--- src/rtl/midi_preset_ctrl.sv ---
// ============================================================================
// Module   : midi_preset_ctrl
// Purpose  : Preset-button MIDI controller. Buttons send learned or default CC
//            messages; learn mode captures an incoming message into a slot.
// Revision : 1.0 - initial release
// ============================================================================
`default_nettype none

module midi_preset_ctrl #(
  parameter int BUTTONS  = 4,
  parameter int CHANNEL  = 0,
  parameter int FIRST_CC = 46,
  parameter int TOGGLE   = 1
) (
  input  logic               clk,
  input  logic               rst,
  input  logic [BUTTONS-1:0] btn_press,
  input  logic               learn,
  input  logic               rx_valid,
  input  logic [7:0]         rx_status,
  input  logic [7:0]         rx_data1,
  input  logic [7:0]         rx_data2,
  input  logic [1:0]         rx_len,
  output logic               tx_valid,
  output logic [7:0]         tx_status,
  output logic [7:0]         tx_data1,
  output logic [7:0]         tx_data2,
  output logic [1:0]         tx_len,
  input  logic               tx_ready,
  output logic [BUTTONS-1:0] learned,
  output logic               armed
);

  localparam int         IW           = (BUTTONS > 1) ? $clog2(BUTTONS) : 1;
  localparam logic [7:0] c_def_status = 8'hB0 | 8'(CHANNEL & 15);
  localparam logic [6:0] c_first_cc   = 7'(FIRST_CC % 128);

  typedef enum logic [1:0] {
    IDLE = 2'd0,
    ARM  = 2'd1,
    SEND = 2'd2
  } state_t;

  state_t r_state;
  state_t w_next;

  logic [7:0]         r_tx_status, r_tx_data1, r_tx_data2;
  logic [1:0]         r_tx_len;
  logic [BUTTONS-1:0] r_learned;
  logic [BUTTONS-1:0] r_toggle;
  logic [IW-1:0]      r_target;
  logic [IW-1:0]      r_sel;

  // Slot contents are deliberately unreset; learned qualifies them.
  logic [7:0] r_slot_status [BUTTONS];
  logic [7:0] r_slot_data1  [BUTTONS];
  logic [7:0] r_slot_data2  [BUTTONS];
  logic [1:0] r_slot_len    [BUTTONS];

  logic          w_btn_any;
  logic [IW-1:0] w_btn_idx;
  logic          w_store;
  logic [IW-1:0] w_store_idx;
  logic [7:0]    w_def_data1;
  logic [7:0]    w_def_data2;

  // Lowest pressed index wins; scanning downward leaves it as the final value.
  always_comb begin
    w_btn_idx = '0;
    for (int i = BUTTONS - 1; i >= 0; i--) begin
      if (btn_press[i]) w_btn_idx = IW'(i);
    end
  end

  assign w_btn_any   = |btn_press;
  assign w_store     = (r_state == ARM) && learn && rx_valid && (rx_len != 2'd0);
  assign w_store_idx = w_btn_any ? w_btn_idx : r_target;
  assign w_def_data1 = {1'b0, c_first_cc + 7'(w_btn_idx)};
  assign w_def_data2 = ((TOGGLE != 0) && r_toggle[w_btn_idx]) ? 8'd0 : 8'd127;

  always_ff @(posedge clk) begin
    if (rst) r_state <= IDLE;
    else     r_state <= w_next;
  end

  always_comb begin
    w_next = r_state;
    case (r_state)
      IDLE: if (w_btn_any) w_next = learn ? ARM : SEND;
      ARM: begin
        if (!learn)       w_next = IDLE;
        else if (w_store) w_next = IDLE;
      end
      SEND:    if (tx_ready) w_next = IDLE;
      default: w_next = IDLE;
    endcase
  end

  always_ff @(posedge clk) begin
    if (rst) begin
      r_tx_status <= '0;
      r_tx_data1  <= '0;
      r_tx_data2  <= '0;
      r_tx_len    <= '0;
      r_learned   <= '0;
      r_toggle    <= '0;
      r_target    <= '0;
      r_sel       <= '0;
    end else begin
      if ((r_state == IDLE) && !learn && w_btn_any) begin
        r_sel <= w_btn_idx;
        if (r_learned[w_btn_idx]) begin
          r_tx_status <= r_slot_status[w_btn_idx];
          r_tx_data1  <= r_slot_data1[w_btn_idx];
          r_tx_data2  <= r_slot_data2[w_btn_idx];
          r_tx_len    <= r_slot_len[w_btn_idx];
        end else begin
          r_tx_status <= c_def_status;
          r_tx_data1  <= w_def_data1;
          r_tx_data2  <= w_def_data2;
          r_tx_len    <= 2'd3;
        end
      end
      if (((r_state == IDLE) || (r_state == ARM)) && learn && w_btn_any)
        r_target <= w_btn_idx;
      if (w_store) begin
        r_learned[w_store_idx] <= 1'b1;
        r_toggle[w_store_idx]  <= 1'b0;
      end
      if ((r_state == SEND) && tx_ready && (TOGGLE != 0))
        r_toggle[r_sel] <= ~r_toggle[r_sel];
    end
  end

  always_ff @(posedge clk) begin
    if (w_store) begin
      r_slot_status[w_store_idx] <= rx_status;
      r_slot_data1[w_store_idx]  <= rx_data1;
      r_slot_data2[w_store_idx]  <= rx_data2;
      r_slot_len[w_store_idx]    <= rx_len;
    end
  end

  assign armed     = (r_state == ARM);
  assign tx_valid  = (r_state == SEND);
  assign tx_status = r_tx_status;
  assign tx_data1  = r_tx_data1;
  assign tx_data2  = r_tx_data2;
  assign tx_len    = r_tx_len;
  assign learned   = r_learned;

endmodule

`default_nettype wire

--- config.mk ---
export PLATFORM = asap7
export DESIGN_NAME = midi_preset_ctrl
export DESIGN_NICKNAME = d
export VERILOG_FILES = /design/src/rtl/midi_preset_ctrl.sv
export SDC_FILE = /design/constraint.sdc
export NUM_CORES = 1
export LEC_CHECK = 0
export BUFFER_PORTS_ARGS = -buffer_cell BUFx4_ASAP7_75t_R
export CAP_MARGIN = 20
export CORE_MARGIN = 0.75
export CORE_UTILIZATION = 62
export CORNER = BC
export CTS_CLUSTER_DIAMETER = 30
export CTS_CLUSTER_SIZE = 14
export DETAILED_ROUTE_END_ITERATION = 10
export GPL_TIMING_DRIVEN = 0
export PLACE_DENSITY = 0.92
export SLEW_MARGIN = 20
export SYNTH_ARGS = -nofsm -noshare
export SYNTH_HDL_FRONTEND = slang
export SYNTH_SLANG_ARGS = --single-unit
--- constraint.sdc ---
# times in ps, capacitances in fF
create_clock -name clk -period 585 [get_ports clk]
set_input_delay 58.5 -clock clk [delete_from_list [all_inputs] [get_ports clk]]
set_output_delay 58.5 -clock clk [all_outputs]
set_load 5 [all_outputs]
--- asap7_excerpts/config.mk ---
# Excerpt of asap7/config.mk
# A value set with ?= is a default, which the design's own settings replace.
export DONT_USE_CELLS          = *x1p*_ASAP7* *xp*_ASAP7*
export DONT_USE_CELLS          += SDF* ICG*
export MIN_ROUTING_LAYER       ?= M2
export MIN_CLK_ROUTING_LAYER   ?= M4
export MAX_ROUTING_LAYER       ?= M7
--- asap7_excerpts/tech.lef ---
# Excerpt of asap7/lef/asap7_tech_1x_201209.lef
LAYER M1
  TYPE ROUTING ;
  DIRECTION VERTICAL ;
  PITCH 0.036 ;
  WIDTH 0.018 ;
END M1
LAYER M2
  TYPE ROUTING ;
  DIRECTION HORIZONTAL ;
  WIDTH 0.018 ;
  PITCH 0.045 0.036 ;
END M2
LAYER M3
  TYPE ROUTING ;
  DIRECTION VERTICAL ;
  PITCH 0.036 ;
  WIDTH 0.018 ;
END M3
LAYER M4
  TYPE ROUTING ;
  DIRECTION HORIZONTAL ;
  PITCH 0.048 ;
  WIDTH 0.024 ;
END M4
LAYER M5
  TYPE ROUTING ;
  DIRECTION VERTICAL ;
  PITCH 0.048 ;
  WIDTH 0.024 ;
END M5
LAYER M6
  TYPE ROUTING ;
  DIRECTION HORIZONTAL ;
  PITCH 0.064 ;
  WIDTH 0.032 ;
END M6
LAYER M7
  TYPE ROUTING ;
  DIRECTION VERTICAL ;
  PITCH 0.064 ;
  WIDTH 0.032 ;
  TYPE ROUTING ;
  DIRECTION VERTICAL ;
END M7
# Excerpt of asap7/lef/asap7sc7p5t_28_R_1x_220121a.lef
SITE asap7sc7p5t
  CLASS CORE ;
  SIZE 0.054 BY 0.270 ;
END asap7sc7p5t
--- asap7_excerpts/setRC.tcl ---
# Excerpt of asap7/setRC.tcl
# Resistance in kohm and capacitance in fF, per um of wire. Final timing uses extracted values instead.
set_layer_rc -layer M2 -resistance 4.62311E-02 -capacitance 1.84542E-01
set_layer_rc -layer M3 -resistance 3.63251E-02 -capacitance 1.53955E-01
set_layer_rc -layer M4 -resistance 2.03083E-02 -capacitance 1.89434E-01
set_layer_rc -layer M5 -resistance 1.93005E-02 -capacitance 1.71593E-01
set_layer_rc -layer M6 -resistance 1.18619E-02 -capacitance 1.76146E-01
set_layer_rc -layer M7 -resistance 1.25311E-02 -capacitance 1.47030E-01
set_wire_rc -signal -resistance 3.23151E-02 -capacitance 1.73323E-01
set_wire_rc -clock -resistance 5.13971E-02 -capacitance 1.44549E-01
--- asap7_excerpts/cells.lib ---
/* Excerpt of the cell library that the flow read, with its values unchanged. Cells: for some kinds
   of gate, the type with the most total area after synthesis (run 1). Some cells of the worst setup
   path after layout (run 1) are included. Delay tables are given for some arcs of that path.
   Further tables are examples, with their first few index points only. All files have the units and
   conditions of the first. Other cells, attributes and tables are omitted. */
/* asap7/lib/NLDM/asap7sc7p5t_INVBUF_RVT_FF_nldm_220122.lib.gz */
library (asap7sc7p5t_INVBUF_RVT_FF_nldm_211120) {
  delay_model : table_lookup;
  capacitive_load_unit (1,ff);
  leakage_power_unit : "1pW";
  time_unit : "1ps";
  voltage_unit : "1V";
  nom_temperature : 0;
  nom_voltage : 0.77;
  operating_conditions (PVT_0P77V_0C) {
    process : 1;
    temperature : 0;
    voltage : 0.77;
  }
  lu_table_template (delay_template_7x7_x1) {
    variable_1 : input_net_transition;
    variable_2 : total_output_net_capacitance;
  }
  cell (BUFx4_ASAP7_75t_R) {
    area : 0.10206;
    pin (Y) {
      direction : output;
      function : "A";
      timing () {
        related_pin : "A";
        timing_sense : positive_unate;
        timing_type : combinational;
        cell_fall (delay_template_7x7_x1) {
          index_1 ("5, 10, 20, 40, 80, 160, 320");
          index_2 ("2.88, 5.76, 11.52, 23.04, 46.08, 92.16, 184.32");
          values ( \
            "18.9473, 21.5124, 25.7711, 33.1743, 46.9534, 73.9535, 127.789", \
            "20.4529, 23.065, 27.3391, 34.754, 48.5328, 75.5265, 129.343", \
            "23.9217, 26.5185, 30.7907, 38.1769, 51.9492, 78.9506, 132.736", \
            "30.1347, 32.7855, 37.0947, 44.4477, 58.1987, 85.1778, 138.958", \
            "38.9961, 41.8456, 46.309, 53.9355, 67.826, 94.7909, 148.461", \
            "51.3636, 54.4924, 59.4302, 67.4496, 81.4959, 108.576, 162.229", \
            "68.7158, 72.2414, 77.7109, 86.2596, 100.606, 127.462, 180.908" \
          );
        }
      }
    }
    pin (A) {
      direction : input;
      capacitance : 0.581966;
      rise_capacitance : 0.581966;
      fall_capacitance : 0.581489;
    }
  }
  cell (INVx1_ASAP7_75t_R) {
    area : 0.04374;
    pin (Y) {
      direction : output;
      function : "!A";
      timing () {
        related_pin : "A";
        timing_sense : negative_unate;
        timing_type : combinational;
        cell_fall (delay_template_7x7_x1) {
          index_1 ("5, 10, 20, 40, 80, 160, 320");
          index_2 ("0.72, 1.44, 2.88, 5.76, 11.52, 23.04, 46.08");
          values ( \
            "4.69356, 6.37879, 9.72935, 16.3992, 29.7051, 56.2699, 109.458", \
            "5.91043, 7.93671, 11.3697, 17.9746, 31.2557, 57.8164, 110.967", \
            "7.4414, 10.1602, 14.3589, 21.2492, 34.4354, 61.0358, 114.182", \
            "9.35102, 13.0167, 18.6943, 27.2499, 40.9069, 67.4718, 120.526", \
            "11.6061, 16.525, 24.021, 35.6269, 53.035, 80.1167, 133.667", \
            "14.0438, 20.6049, 30.6629, 45.8437, 69.4384, 104.651, 159.314", \
            "15.9662, 24.7547, 38.2493, 58.9832, 90.5531, 137.12, 207.424" \
          );
        }
      }
    }
    pin (A) {
      direction : input;
      capacitance : 0.683716;
      rise_capacitance : 0.683678;
      fall_capacitance : 0.683716;
    }
  }
}
/* asap7/lib/NLDM/asap7sc7p5t_OA_RVT_FF_nldm_211120.lib.gz */
library (asap7sc7p5t_OA_RVT_FF_nldm_211120) {
  cell (OA21x2_ASAP7_75t_R) {
    area : 0.10206;
    leakage_power () {
      value : 118.393;
    }
    pin (Y) {
      direction : output;
      function : "(A1 * B) + (A2 * B)";
    }
    pin (A1) {
      direction : input;
      capacitance : 0.618357;
      rise_capacitance : 0.61012;
      fall_capacitance : 0.618357;
    }
    pin (A2) {
      direction : input;
      capacitance : 0.64849;
      rise_capacitance : 0.64849;
      fall_capacitance : 0.648421;
    }
    pin (B) {
      direction : input;
      capacitance : 0.636321;
      rise_capacitance : 0.636321;
      fall_capacitance : 0.629252;
    }
  }
}
/* asap7/lib/NLDM/asap7sc7p5t_SIMPLE_RVT_FF_nldm_211120.lib.gz */
library (asap7sc7p5t_SIMPLE_RVT_FF_nldm_250407) {
  cell (NAND2x1_ASAP7_75t_R) {
    area : 0.08748;
    cell_leakage_power : 73.0228;
    leakage_power () {
      value : 73.0228;
    }
    pin (Y) {
      direction : output;
      function : "(!A) + (!B)";
    }
    pin (A) {
      direction : input;
      capacitance : 1.07898;
      rise_capacitance : 1.07898;
      fall_capacitance : 1.04531;
    }
    pin (B) {
      direction : input;
      capacitance : 1.08055;
      rise_capacitance : 1.07894;
      fall_capacitance : 1.08055;
    }
  }
  cell (OR3x1_ASAP7_75t_R) {
    area : 0.08748;
    cell_leakage_power : 72.8067;
    leakage_power () {
      value : 72.8067;
    }
    pin (Y) {
      direction : output;
      function : "(A) + (B) + (C)";
    }
    pin (A) {
      direction : input;
      capacitance : 0.653695;
      rise_capacitance : 0.653695;
      fall_capacitance : 0.652467;
    }
    pin (B) {
      direction : input;
      capacitance : 0.613187;
      rise_capacitance : 0.60146;
      fall_capacitance : 0.613187;
    }
    pin (C) {
      direction : input;
      capacitance : 0.646268;
      rise_capacitance : 0.633163;
      fall_capacitance : 0.646268;
    }
  }
}
/* asap7/lib/NLDM/asap7sc7p5t_SEQ_RVT_FF_nldm_220123.lib */
library (asap7sc7p5t_SEQ_RVT_FF_nldm_220123) {
  lu_table_template (delay_template_7x7) {
    variable_1 : input_net_transition;
    variable_2 : total_output_net_capacitance;
  }
  power_lut_template (passive_power_template_7x1) {
    variable_1 : input_transition_time;
  }
  cell (DFFHQNx1_ASAP7_75t_R) {
    area : 0.2916;
    leakage_power () {
      value : 150.698;
    }
    pin (QN) {
      direction : output;
      function : "IQN";
      timing () {
        related_pin : "CLK";
        timing_sense : non_unate;
        timing_type : rising_edge;
        cell_rise (delay_template_7x7) {
          index_1 ("5, 10, 20, 40, 80, 160, 320");
          index_2 ("0.72, 1.44, 2.88, 5.76, 11.52, 23.04, 46.08");
          values ( \
            "33.7549, 37.0862, 42.5329, 51.6495, 67.6078, 98.0141, 158.312", \
            "35.3278, 38.6193, 44.0722, 53.2093, 69.1807, 99.5755, 159.863", \
            "37.8917, 41.225, 46.6707, 55.7888, 71.7458, 102.15, 162.447", \
            "41.5975, 44.9369, 50.3807, 59.4977, 75.4545, 105.863, 166.15", \
            "46.4214, 49.7606, 55.2055, 64.3239, 80.2705, 110.691, 170.977", \
            "52.6827, 56.0193, 61.4665, 70.5944, 86.5556, 116.977, 177.287", \
            "60.1412, 63.481, 68.9239, 78.0464, 94.0076, 124.42, 184.711" \
          );
        }
      }
    }
    pin (CLK) {
      direction : input;
      capacitance : 0.52201;
      rise_capacitance : 0.517449;
      fall_capacitance : 0.52201;
      internal_power () {
        when : "(!D * !QN)";
        fall_power (passive_power_template_7x1) {
          index_1 ("5, 10, 20");
          values ( \
            "0.729938, 0.724046, 0.718802" \
          );
        }
      }
    }
    pin (D) {
      direction : input;
      capacitance : 0.62135;
      rise_capacitance : 0.62135;
      fall_capacitance : 0.619256;
    }
    ff (IQN,IQNN) {
      clocked_on : "CLK";
      next_state : "!D";
    }
  }
}
## Yosys cells after proc, flatten, opt, wreduce, memory -nomap -nowiden

Memory sizes are Yosys's and may differ from the RTL's.
Index checks and enable logic that the tools add are counted.

| storage, ports and cells | value |
|---|---|
| bits in latches | 0 |
| register bits after elaboration | 40 |
| output and inout bits | 32 |
| ROM bits | 0 |
| memories | 4 |
| bits in writable memories | 104 |

Memories:

| memory | depth | width | rd ports | clocked after Yosys merged registers in | wr ports | RTL line | RTL |
|---|---|---|---|---|---|---|---|
| r_slot_data1 | 4 | 8 | 1 | 0 | 1 | 56 | `logic [7:0] r_slot_data1 [BUTTONS];` |
| r_slot_data2 | 4 | 8 | 1 | 0 | 1 | 57 | `logic [7:0] r_slot_data2 [BUTTONS];` |
| r_slot_status | 4 | 8 | 1 | 0 | 1 | 55 | `logic [7:0] r_slot_status [BUTTONS];` |
| r_slot_len | 4 | 2 | 1 | 0 | 1 | 58 | `logic [1:0] r_slot_len [BUTTONS];` |

| cells by class | value |
|---|---|
| multipliers | 0 |
| magnitude comparators | 5 |
| reduce and logical (&&, ||, !) cells | 16 |
| div/mod/pow operators | 0 |
| bitwise operators | 4 |
| equal/unequal tests | 5 |
| $add $sub $neg | 1 |
| shift-type cells | 0 |
| mux-type cells | 32 |

Operators with widths:

| operator | count |
|---|---|
| $mux 8 | 3 |
| $mux 2 | 11 |
| $mux 4 | 3 |
| $logic_and 1x1->1 | 10 |
| $lt 2x3->1 const B | 3 |
| $add 6x2->7 const A | 1 |
| $mux 1 | 7 |
| $mux 7 | 1 |
| $bmux 1 s2 | 3 |
| $pmux 2 s3 | 1 |
| $and 4x4->4 | 1 |
| $bwmux 4 | 1 |
| $demux 1 s2 | 2 |
| $ge 2x1->1 const B | 2 |
| $not 4->4 | 1 |
| $or 4x4->4 | 1 |
| $reduce_or 4->1 | 1 |
| $ne 3x2->1 const B | 1 |
| $reduce_and 3->1 | 1 |
| $eq 2x1->1 const B | 1 |
| $eq 2x2->1 const B | 1 |
| $logic_not 2->1 | 1 |
| $ne 2x1->1 const B | 1 |
| $ne 2x2->1 const B | 1 |
| other kinds (4) | 4 |

## Depth between registers and ports, before layout

Gate-level depths: netlist (run 1).

| depth | value |
|---|---|
| depth in word-level cells | 15 |
| mapped depth | 8 |

## Worst setup path before layout (run 1)

No wires, ideal clock.

| timing | value |
|---|---|
| path type | input to register |
| start point | input btn_press[3] |
| end point | memory r_slot_data1[3][5] |
| stages | 8 |
| slack | 371.7 ps |
| path buffers | 3 |
| data required time | 570.0 ps |
| arrival time | 198.2 ps |
| setup time | 15.0 ps |
| cell sequence | BUFx6f > NOR2x2 > AND2x4 > OR5x1 > BUFx6f > BUFx12f > NAND2x1 > OA21x2 |

| between the ends | value |
|---|---|
| longest elaborated chain between the ends | 5 |

Ends and longest elaborated chain:

| what | RTL line | RTL |
|---|---|---|
| start, declared | 17 | `input logic [BUTTONS-1:0] btn_press,` |
| $mux 2 (4 in series) | 71 | `if (btn_press[i]) w_btn_idx = IW'(i);` |
| $mux 2 * | 77 | `assign w_store_idx = w_btn_any ? w_btn_idx : r_target;` |
| end, declared | 56 |  |

Mark *: on every way between the ends. The rest lies on a longest branch, timed or not.

## Worst setup path in the final report (run 1)

| timing | value |
|---|---|
| start point | register r_state[0] |
| end point | output armed |

| between the ends | value |
|---|---|
| longest elaborated chain between the ends | 1 |

Ends and longest elaborated chain:

| what | RTL line | RTL |
|---|---|---|
| start, declared | 44 | `state_t r_state;` |
| start signal, assigned | 83 | `else r_state <= w_next;` |
| $eq 2x1->1 | 144 | `assign armed = (r_state == ARM);` |
| end, declared | 31 | `output logic armed` |

Every way passes these cells.

## Use of the excerpt's cells after synthesis (run 1)

Cells by type:

| library cell | count | area of all instances (um^2) |
|---|---|---|
| DFFHQNx1 | 144 | 41.990 |
| OA21x2 | 106 | 10.818 |
| NAND2x1 | 72 | 6.299 |
| OR3x1 | 56 | 4.899 |
| INVx1 | 101 | 4.418 |
| types not in the excerpt (31) | 315 | 34.146 |
| total | 794 | 102.570 |

## Slew, load and delay along the final worst setup path (run 1)

With extracted wires. A load is pins plus wire; the timer also models wire resistance, so a delay can differ from the table's value at that load.

| start of the path | value |
|---|---|
| path type | register to output |
| clock arrival at the launching flip-flop | 62.1 ps |

Arc by arc:

| library cell | timing arc | edge in and out | input wire delay (ps) | input slew (ps) | fanout | load capacitance (fF) | cell delay (ps) | output arrival (ps) |
|---|---|---|---|---|---|---|---|---|
| DFFHQNx1 | CLK to QN | rise to rise | 0.0 | 11.2 | 1 | 0.62 | 35.1 | 97.2 |
| BUFx2 | A to Y | rise to rise | 0.0 | 11.7 | 9 | 7.60 | 23.2 | 120.5 |
| INVx1 | A to Y | rise to fall | 0.6 | 26.8 | 3 | 2.31 | 13.9 | 135.0 |
| AND2x2 | B to Y | fall to fall | 0.1 | 17.8 | 1 | 0.68 | 16.9 | 151.9 |
| BUFx4 | A to Y | fall to fall | 0.1 | 6.2 | 1 | 5.08 | 21.1 | 173.1 |

| end of the path | value |
|---|---|
| arrival time | 173.5 ps |
| data required time | 526.5 ps |
| slack | 353.0 ps |

==> results.txt, run 1 <==
- Worst vdd rail ir drop: around 0.0028 V
- The number of hold violations in the final report came to 0.
- Entering global routing, the biggest net connects 17 pins.
- Clock transition at the registers of the reported paths: roughly 12 ps
- Hold is met by between 15 and 20 ps.
* Synth warnings: 1
* Die Wd: between 10 and 15 um
- In this run the core area contains 47 standard-cell rows.
- The average instance in the mapped netlist occupies between 0.1 and 0.15 sq um.
* Via count of the first global-routing pass: slightly below 7,000
- Excluding fillers, the count of instances in the completed layout stands at 982.
* Critical path endpoint category: primary output
- First-pass GRT wire length: about 3500 um
* CTS Sinks: 144
- Across the run, the number of max-cap violations was 0.
- Commonest cells post-synth: 144 x DFFHQNx1_ASAP7_75t_R, 106 x OA21x2_ASAP7_75t_R, 101 x INVx1_ASAP7_75t_R
- Among all flip-flop cells after synthesis, the most frequent one is DFFHQNx1_ASAP7_75t_R.
- Initial Util: between 60% and 70%
- For this run, design rule violations remaining after detail routing come to 0.
- The die covers a little over 200 sq um.
- Worst R2R Path Depth: 7
* Final worst clock skew: approximately 4.3 ps
- The placed instances occupy a cell area of ~110 sq um.
- Summing internal, switching and leakage power gives about 1.1 mW.
- Synthesized instance count: between 700 and 800
* Standard cell with the maximum stage delay on the critical path: DFFHQNx1_ASAP7_75t_R
- Startpoint of the lowest-slack hold path: rx_status[1]
- Routability-driven placement finished with a final weighted congestion of between 0.6 and 0.7.
* Switch share: about a quarter
- # hold bufs at CTS: 0
* Antenna Diode Count: 0
- Post-synthesis to final-layout area growth: 14.0%
- The worst register-to-register path ends at r_slot_data2[3][7].
- The setup check on the worst reg-to-reg path leaves a slack of 371 ps.
- Maximum fanout along the worst path: 9
- Clock buffers created by TritonCTS: 17
- Number of distinct library cell variants in the gate-level netlist after synthesis: 36
- Top Ports: 67
- Sequential cells burn 45.2% of the power.
- The detail route stage leaves a number of antenna-violating nets equal to 0.
- The floorplan step defined a core boundary enclosing between 150 and 200 sq um.
- For this block, wires on M2 add up to approximately 760 um.
* Data arrival time of the worst path: roughly 170 ps
* Routed wire length: 2280 um
- Max stage delay on crit path: roughly 35 ps
- Post-CTS repair timing setup buffer count: 0
* Proportion of synthesized chip area in sequential cells: a little over 40%
- Worst reg2reg path startpoint: r_state[1]
- TritonCTS built the clock tree.
* Async set-reset flop share out of synthesis: 0%
- For the worst-skew pair, the clock arrives at the later sink with an insertion delay of between 60 and 70 ps.
* Total vias in the final route: around 7,700
* Rel. slew slack: 84.0%
- The floorplan step set the die height to between 10 and 15 um.
- Startpoint kind of the worst setup timing path: register
* Pins Over Slew Limit: 0
* Final critical-path share of the clock period: roughly two fifths
- Global routing consumed, over all layers together, between 10% and 20% of the routing resources.
- By startpoint and endpoint, the worst setup path is classified as register to primary output.
- The critical path goes through BUFx2, INVx1, AND2x2, BUFx4.
- Clock power share: about 35%
- Summing all non-filler instances in the final layout gives an area of about 120 sq um.
- Internal power: 801 uW
- Most frequent cell after synthesis: DFFHQNx1_ASAP7_75t_R
- The run finished with clean final reports.
- Worst-Margin Slew: between 50 and 60 ps
* Cell count of the worst hold path: 2
* Cell Area, Synth: about 100 sq um
- Summed over all nets, wire length on M3 after detailed routing comes to between 1000 and 1500 um.
- Counting the fill cells in the layout gives around 800.
- Ratio of total power to cell area: 9160 nW/um^2
- The H-tree was split into 4 levels.
* Final sum of negative setup slack: 0 ps
- Setup repair after global routing left no endpoint under its margin.
* M4 WL post-DR: 385 um
* Share of Yosys cell area claimed by the top area cell type: between 40% and 50%
* Placed wire-length estimate: between 1500 and 2000 um
- Static timing analysis puts the maximum clock frequency at roughly 4.3 GHz.
- Fraction of final layout cells with drive strength greater than 1: 39.3%
* Path category of the worst min-delay check: input pin to register
- The count of buffers added on input and output ports is 64.
- After detailed routing, the average wire length per cell comes to 2.32 um.
- Post-CTS Resized: 0
* Main area contributors after synthesis: DFFHQNx1_ASAP7_75t_R 41%, OA21x2_ASAP7_75t_R 11%, NAND2x1_ASAP7_75t_R 6.1%
- Final setup viols: 0
* Post-layout net count: between 900 and 1,000
- Length of the first detailed-routing pass in iterations: 4
- Global routing finished with a remaining overflow of 0.
- Summed over all nets, the switching power comes to approximately 270 uW.
- Worst Hold End: r_slot_status[2][1]
- Synthesis inferred ~140 register bits.
- Maximum number of buffers from clock root to sink: 2
* Number of vias per cell after detailed routing: around 7.8
- Tmin final: 232 ps
* Leading area contributor after synthesis: DFFHQNx1_ASAP7_75t_R
- Per report_power, the combinational group accounts for between 20% and 30% of the total.
* DRT iter0 DRCs: roughly 170
- Clock root buffer master: BUFx4_ASAP7_75t_R
- Leakage power of the design: 80.0 nW
- At the worst endpoint, the required time is 527 ps.
- Post-Synthesis Net Count: approximately 830
- Total instance count after detailed placement: ~950
==> per-stage QoR <==
stage / util, % / setup slack (ps)
4_1_cts: 71.7 / 355
6_report: 71.7 / 353
2_1_floorplan: - / 372
5_1_grt: 71.7 / 349
3_5_place_dp: 68.6 / 339
3_3_place_gp: 68.6 / 341
==> logic make-up (layout without fill, tap and decap cells) <==
logic type | Yosys count | in the layout | synth area share (%)
compound gates | 237 | 237 | 25.9
flops | 144 | 144 | 40.9
simple gates | 253 | 253 | 22.9
buf+inv | 160 | 254 | 10.3
==> sequential cells by signal (all words and copies together), names as in the netlist, 4 cells and up <==
name	cells
r_slot_status	32
learned	4
tx_data2	8
r_slot_data2	32
r_toggle	4
r_slot_data1	32
tx_data1	8
r_slot_len	8
tx_status	8
==> power by group through the flow <==
stage                     combinational, mW  sequential [mW]  clock (mW)
final                                 0.216            0.484       0.371
after global routing                  0.224            0.486       0.382
after global placement                0.211            0.494           0
after CTS                             0.214            0.484       0.370
after detailed placement              0.213            0.495           0
after floorplan                       0.175            0.492           0
==> cell type report <==
cell class / count / area [sq um] / area share [%]
Buffer: 58 / 6.05 / 5.17
Clock buffer: 27 / 4.87 / 4.16
Clock inverter: 3 / 0.219 / 0.187
Inverter: 102 / 4.48 / 3.83
Multi-Input combinational cell: 490 / 50.1 / 42.8
Sequential cell: 144 / 42.0 / 35.9
Tap cell: 94 / 2.74 / 2.34
Timing Repair Buffer: 64 / 6.53 / 5.59
==> layer usage <==
layer / share of wire (%) / vias up / global-route usage [%]
M7: 0 / - / 0
M6: 0 / 0 / 0
M5: 2.8 / 2 / 3.42
M4: 17 / 79 / 5.48
M3: 47 / 699 / 26.8
M2: 34 / 4052 / 31.3
M1: - / 2864 / -
==> worst max-delay path, delay by kind of cell, from the launching register on <==
kind	cells	cell delay (ps)
buffers and inverters	3	58
and+or+nand+nor	1	17
DFF	1	35
==> worst max-delay path by stage <==
stage / start / endpoint / slack [ps] / cells past startpoint
2_1_floorplan: btn_press[3] / r_slot_data1[3][5] / 372 / 8
3_3_place_gp: btn_press[2] / tx_len[1] / 341 / 8
3_5_place_dp: btn_press[2] / tx_status[5] / 339 / 8
4_1_cts: r_state[0] / armed / 355 / 4
5_1_grt: r_state[0] / armed / 349 / 4
6_report: r_state[0] / armed / 353 / 4
==> placed cells by master, fill, tap and decap left out, drive strengths merged, types with 8 or more instances in the layout <==
| master | count |
|---|---|
| AO32 | 9 |
| OR2 | 10 |
| BUF | 149 |
| AO21 | 47 |
| NOR2 | 14 |
| INV | 105 |
| OA211 | 27 |
| AO221 | 11 |
| NAND2 | 75 |
| OR3 | 56 |
| AND2 | 37 |
| AOI21 | 14 |
| OA21 | 106 |
| AND4 | 10 |
| AND3 | 41 |
| DFFHQN | 144 |
| AOI221 | 8 |
Note: power is estimated with default switching activity, not from simulation.
==> run 2: changes to the inputs <==
--- a/config.mk
+++ b/config.mk
@@ -8,13 +8,13 @@
 export BUFFER_PORTS_ARGS = -buffer_cell BUFx4_ASAP7_75t_R
 export CAP_MARGIN = 20
 export CORE_MARGIN = 0.75
-export CORE_UTILIZATION = 62
+export CORE_UTILIZATION = 60
 export CORNER = BC
 export CTS_CLUSTER_DIAMETER = 30
 export CTS_CLUSTER_SIZE = 14
 export DETAILED_ROUTE_END_ITERATION = 10
 export GPL_TIMING_DRIVEN = 0
-export PLACE_DENSITY = 0.92
+export PLACE_DENSITY = 0.9
 export SLEW_MARGIN = 20
 export SYNTH_ARGS = -nofsm -noshare
 export SYNTH_HDL_FRONTEND = slang
==> constraint.sdc (replaced) <==
# times in ps, capacitances in fF
create_clock -name clk -period 230 [get_ports clk]
set_input_delay 23 -clock clk [delete_from_list [all_inputs] [get_ports clk]]
set_output_delay 23 -clock clk [all_outputs]
set_load 5 [all_outputs]
==> run 2 against run 1 <==
Power grew to 2.6 times the previous value. Clock power grew to 2.8 times the previous value. Wire length grew 6.2%. Clock skew grew 5.1 ps. Sequential power grew to 2.5 times the previous value. Register-to-register slack lost 360 ps. Worst setup slack lost 340 ps. Core utilization grew 0.69 points. Flip-flop and latch count is the same. Cell area grew 4.8%. Count of clock-buffer cells in the layout shrank 2.
==> results.txt, run 2 (same netlist as run 1, synthesis figures left out) <==
- Height of the die: 14.6 um (+1.5%)
- Final setup viols: 0 (unchanged)
- M4 WL post-DR: 385 um (unchanged)
- The number of setup buffers added after CTS is 0 (unchanged).
* Startpoint kind of the worst setup timing path: register
- The starting density of the core was 60.6% (-2.3 points).
- Depth of the CTS H-tree: 4 (unchanged)
- Placed wire-length estimate: 1660 um (+0.82%)
- Core outline area: 169 sq um (+3.8%)
* Top Ports: 67 (unchanged)
* Regs by FF count: r_slot_data1 x32, r_slot_data2 x32, r_slot_status x32
* Most frequent cells in the layout: 144 x DFFHQNx1_ASAP7_75t_R, 106 x OA21x2_ASAP7_75t_R, 101 x INVx1_ASAP7_75t_R, 97 x BUFx2_ASAP7_75t_R, 72 x NAND2x1_ASAP7_75t_R
* Combined global-route utilization of all metal layers: 14.0% (+0.29 points)
* Count of final hold-check violations: 0 (unchanged)
- The total number of nets in the final design was 982 (+7.7%).
- Maximum number of buffers from clock root to sink: 2 (unchanged)
- The number of sinks handled by clock tree synthesis is 144 (unchanged).
* Worst vdd rail ir drop: 0.00713 V (+150%)
- Clock Latency Late Sink: 66 ps (+2 ps)
- Count of port buffers added during placement: 64 (unchanged)
- Global placement routability congestion: 0.623 (+0.42%)
- STA classifies the critical path endpoint as a register.
- The via count of the first global-routing pass was 7,119 (+3.1%).
- Most common library cell in the layout ignoring fill and taps: DFFHQNx1_ASAP7_75t_R
- Type of the worst setup path: register to register
- The final routed DRC violation total was 0 (unchanged).
- TritonCTS built the clock tree.
- Leakage power of the design: 83.6 nW (+4.5%)
* Status: finished clean
- Worst-Margin Slew: 51.7 ps (+0.574 ps)
* Final critical-path share of the clock period: between 90 and 100%
- Clock buffers created by TritonCTS: 17 (unchanged)
* Final worst clock skew: 9.34 ps (+5.05 ps)
* Hold_ws: 1.19 ps (-15.1 ps)
* Total buffers and inverters traversed by the critical path: 2 (-1)
- Number of routed nets with antenna violations: 0 (unchanged)
* Total of fill cells in the finished design: 779 (-2.1%)
- Routed wire length: 2420 um (+6.2%)
* Tmin final: about 220 ps
- Path category of the worst min-delay check: input pin to register
* Wire length on M2: 815 um (+6.7%)
- The headroom to the max-slew limit was 83.8% (-0.18 points).
* Die Wd: 14.6 um (+1.5%)
- The largest fanout on the critical path came to 10 (+1).
- Ratio of total power to cell area: 23,100 nW/um^2 (+150%)
- The delay of the slowest cell on the worst path came to 48 ps (+13 ps).
- The depth of the worst register-to-register path was 7 (unchanged).
- Worst EP required: 282 ps (-245 ps)
* Number of vias per cell after detailed routing: 7.56 (-3.5%)
- The depth of the critical timing path with buffers and inverters included was 7 (+3).
- The signal on the critical path passes through NAND2x1, OR3x1, OR5x1, BUFx6f, BUFx12f, NAND2x1, OA21x2.
* Data arrival time of the worst path: 268 ps (+95 ps)
* Family with the most delay on the worst path: simple AND/OR/NAND/NOR gates
- Power, Total: 2.84 mW (+160%)
* Largest net degree at the start of global routing: 17 (unchanged)
* Clock transition at the registers of the reported paths: 13 ps (about the same)
* Cell area after placement: 112 sq um (about the same)
- The total count of max-transition violations in the final report was 0 (unchanged).
- The M3 wire length came to 1170 um (+9.5%).
- The tree is rooted in a BUFx4_ASAP7_75t_R.
- Based on the critical path, the design can be clocked at up to 4.62 GHz.
- The global-route wire length before repair is 3670 um (+3.8%).
- MaxCap Viol Count: 0 (unchanged)
- Num rows: 48 (+2.1%)
- Die area: 212 sq um (+3.0%)
- Cell area after layout: 123 sq um (+4.8%)
- Setup repair after global routing missed its margin: false
- The share of layout cells above drive strength 1 was 43.7% (+4.4 points).
- The overflow left after global routing was 0 (unchanged).
- The antenna cell count came to 0 (unchanged).
* DRT iter0 DRCs: 175 (+1.7%)
- Post-synthesis to final-layout area growth: 19.5%
- The hold path depth is 4 (+2).
- Length of the first detailed-routing pass in iterations: 4 (unchanged)
* Routed wirelength normalized by instance count: 2.30 um (-1.1%)
* Total vias in the final route: 7,973 (+3.6%)
- The cell that appears most often on the critical path is NAND2x1_ASAP7_75t_R.
- The setup slack of the critical path after layout is 13.7 ps (-339 ps).
* Worst slack, placed: 17.8 ps (-322 ps)
* Final sum of negative setup slack: 0 ps (unchanged)
- Standard cell with the maximum stage delay on the critical path: DFFHQNx1_ASAP7_75t_R
[run 2: layer usage]
metal,vias to the layer above,track usage [%],part of all wire (%)
M7,-,0,0
M6,0,0,0
M5,0,2.65,2.2
M4,76,3.70,16
M3,722,28.4,48
M2,4172,33.5,34
M1,3003,-,-
[run 2: cell type report]
cell class	count	area, sq um	share of cell area (%)
plain buffers	58	6.05	4.94
clock buffers	25	5.18	4.22
clock inverters	5	0.423	0.345
inverters	102	4.48	3.65
multi-input cells	490	50.1	40.8
flip-flops and latches	144	42.0	34.2
well taps	96	2.80	2.28
repair buffers	134	11.6	9.49
[run 2: through the flow]
step,std cells,util (%)
floorplan,794,-
global placement,954,66.1
detailed placement,954,66.1
CTS,1048,72.1
global route,1054,72.4
finish,1054,72.4
[run 2: path summary, 6_finish.rpt]
path,startpoint,end,slack (ps)
setup / recovery,r_state[1],r_slot_len[3][0],14
hold / removal,rx_data1[5],r_slot_data1[0][5],1
setup reg to reg,r_state[1],r_slot_len[3][0],14
hold reg to reg,learned[3],learned[3],41
[run 2: timing repair]
action                    CTS  global route
hold buffers               64             6
hold endpoints to repair  108             6
resized for setup           0             0
[run 2: tightest hold or removal path, delay by kind of cell]
| family | cells | cell delay (ps) |
|---|---|---|
| buf+inv | 2 | 28 |
| compound gates | 1 | 13 |
| simple gates | 1 | 11 |
[run 2: where the power goes]
group          total, mW  internal (mW)  switching, mW
combinational      0.580          0.306          0.273
clock               1.03          0.639          0.386
sequential          1.23           1.17         0.0638
total               2.84           2.11          0.723
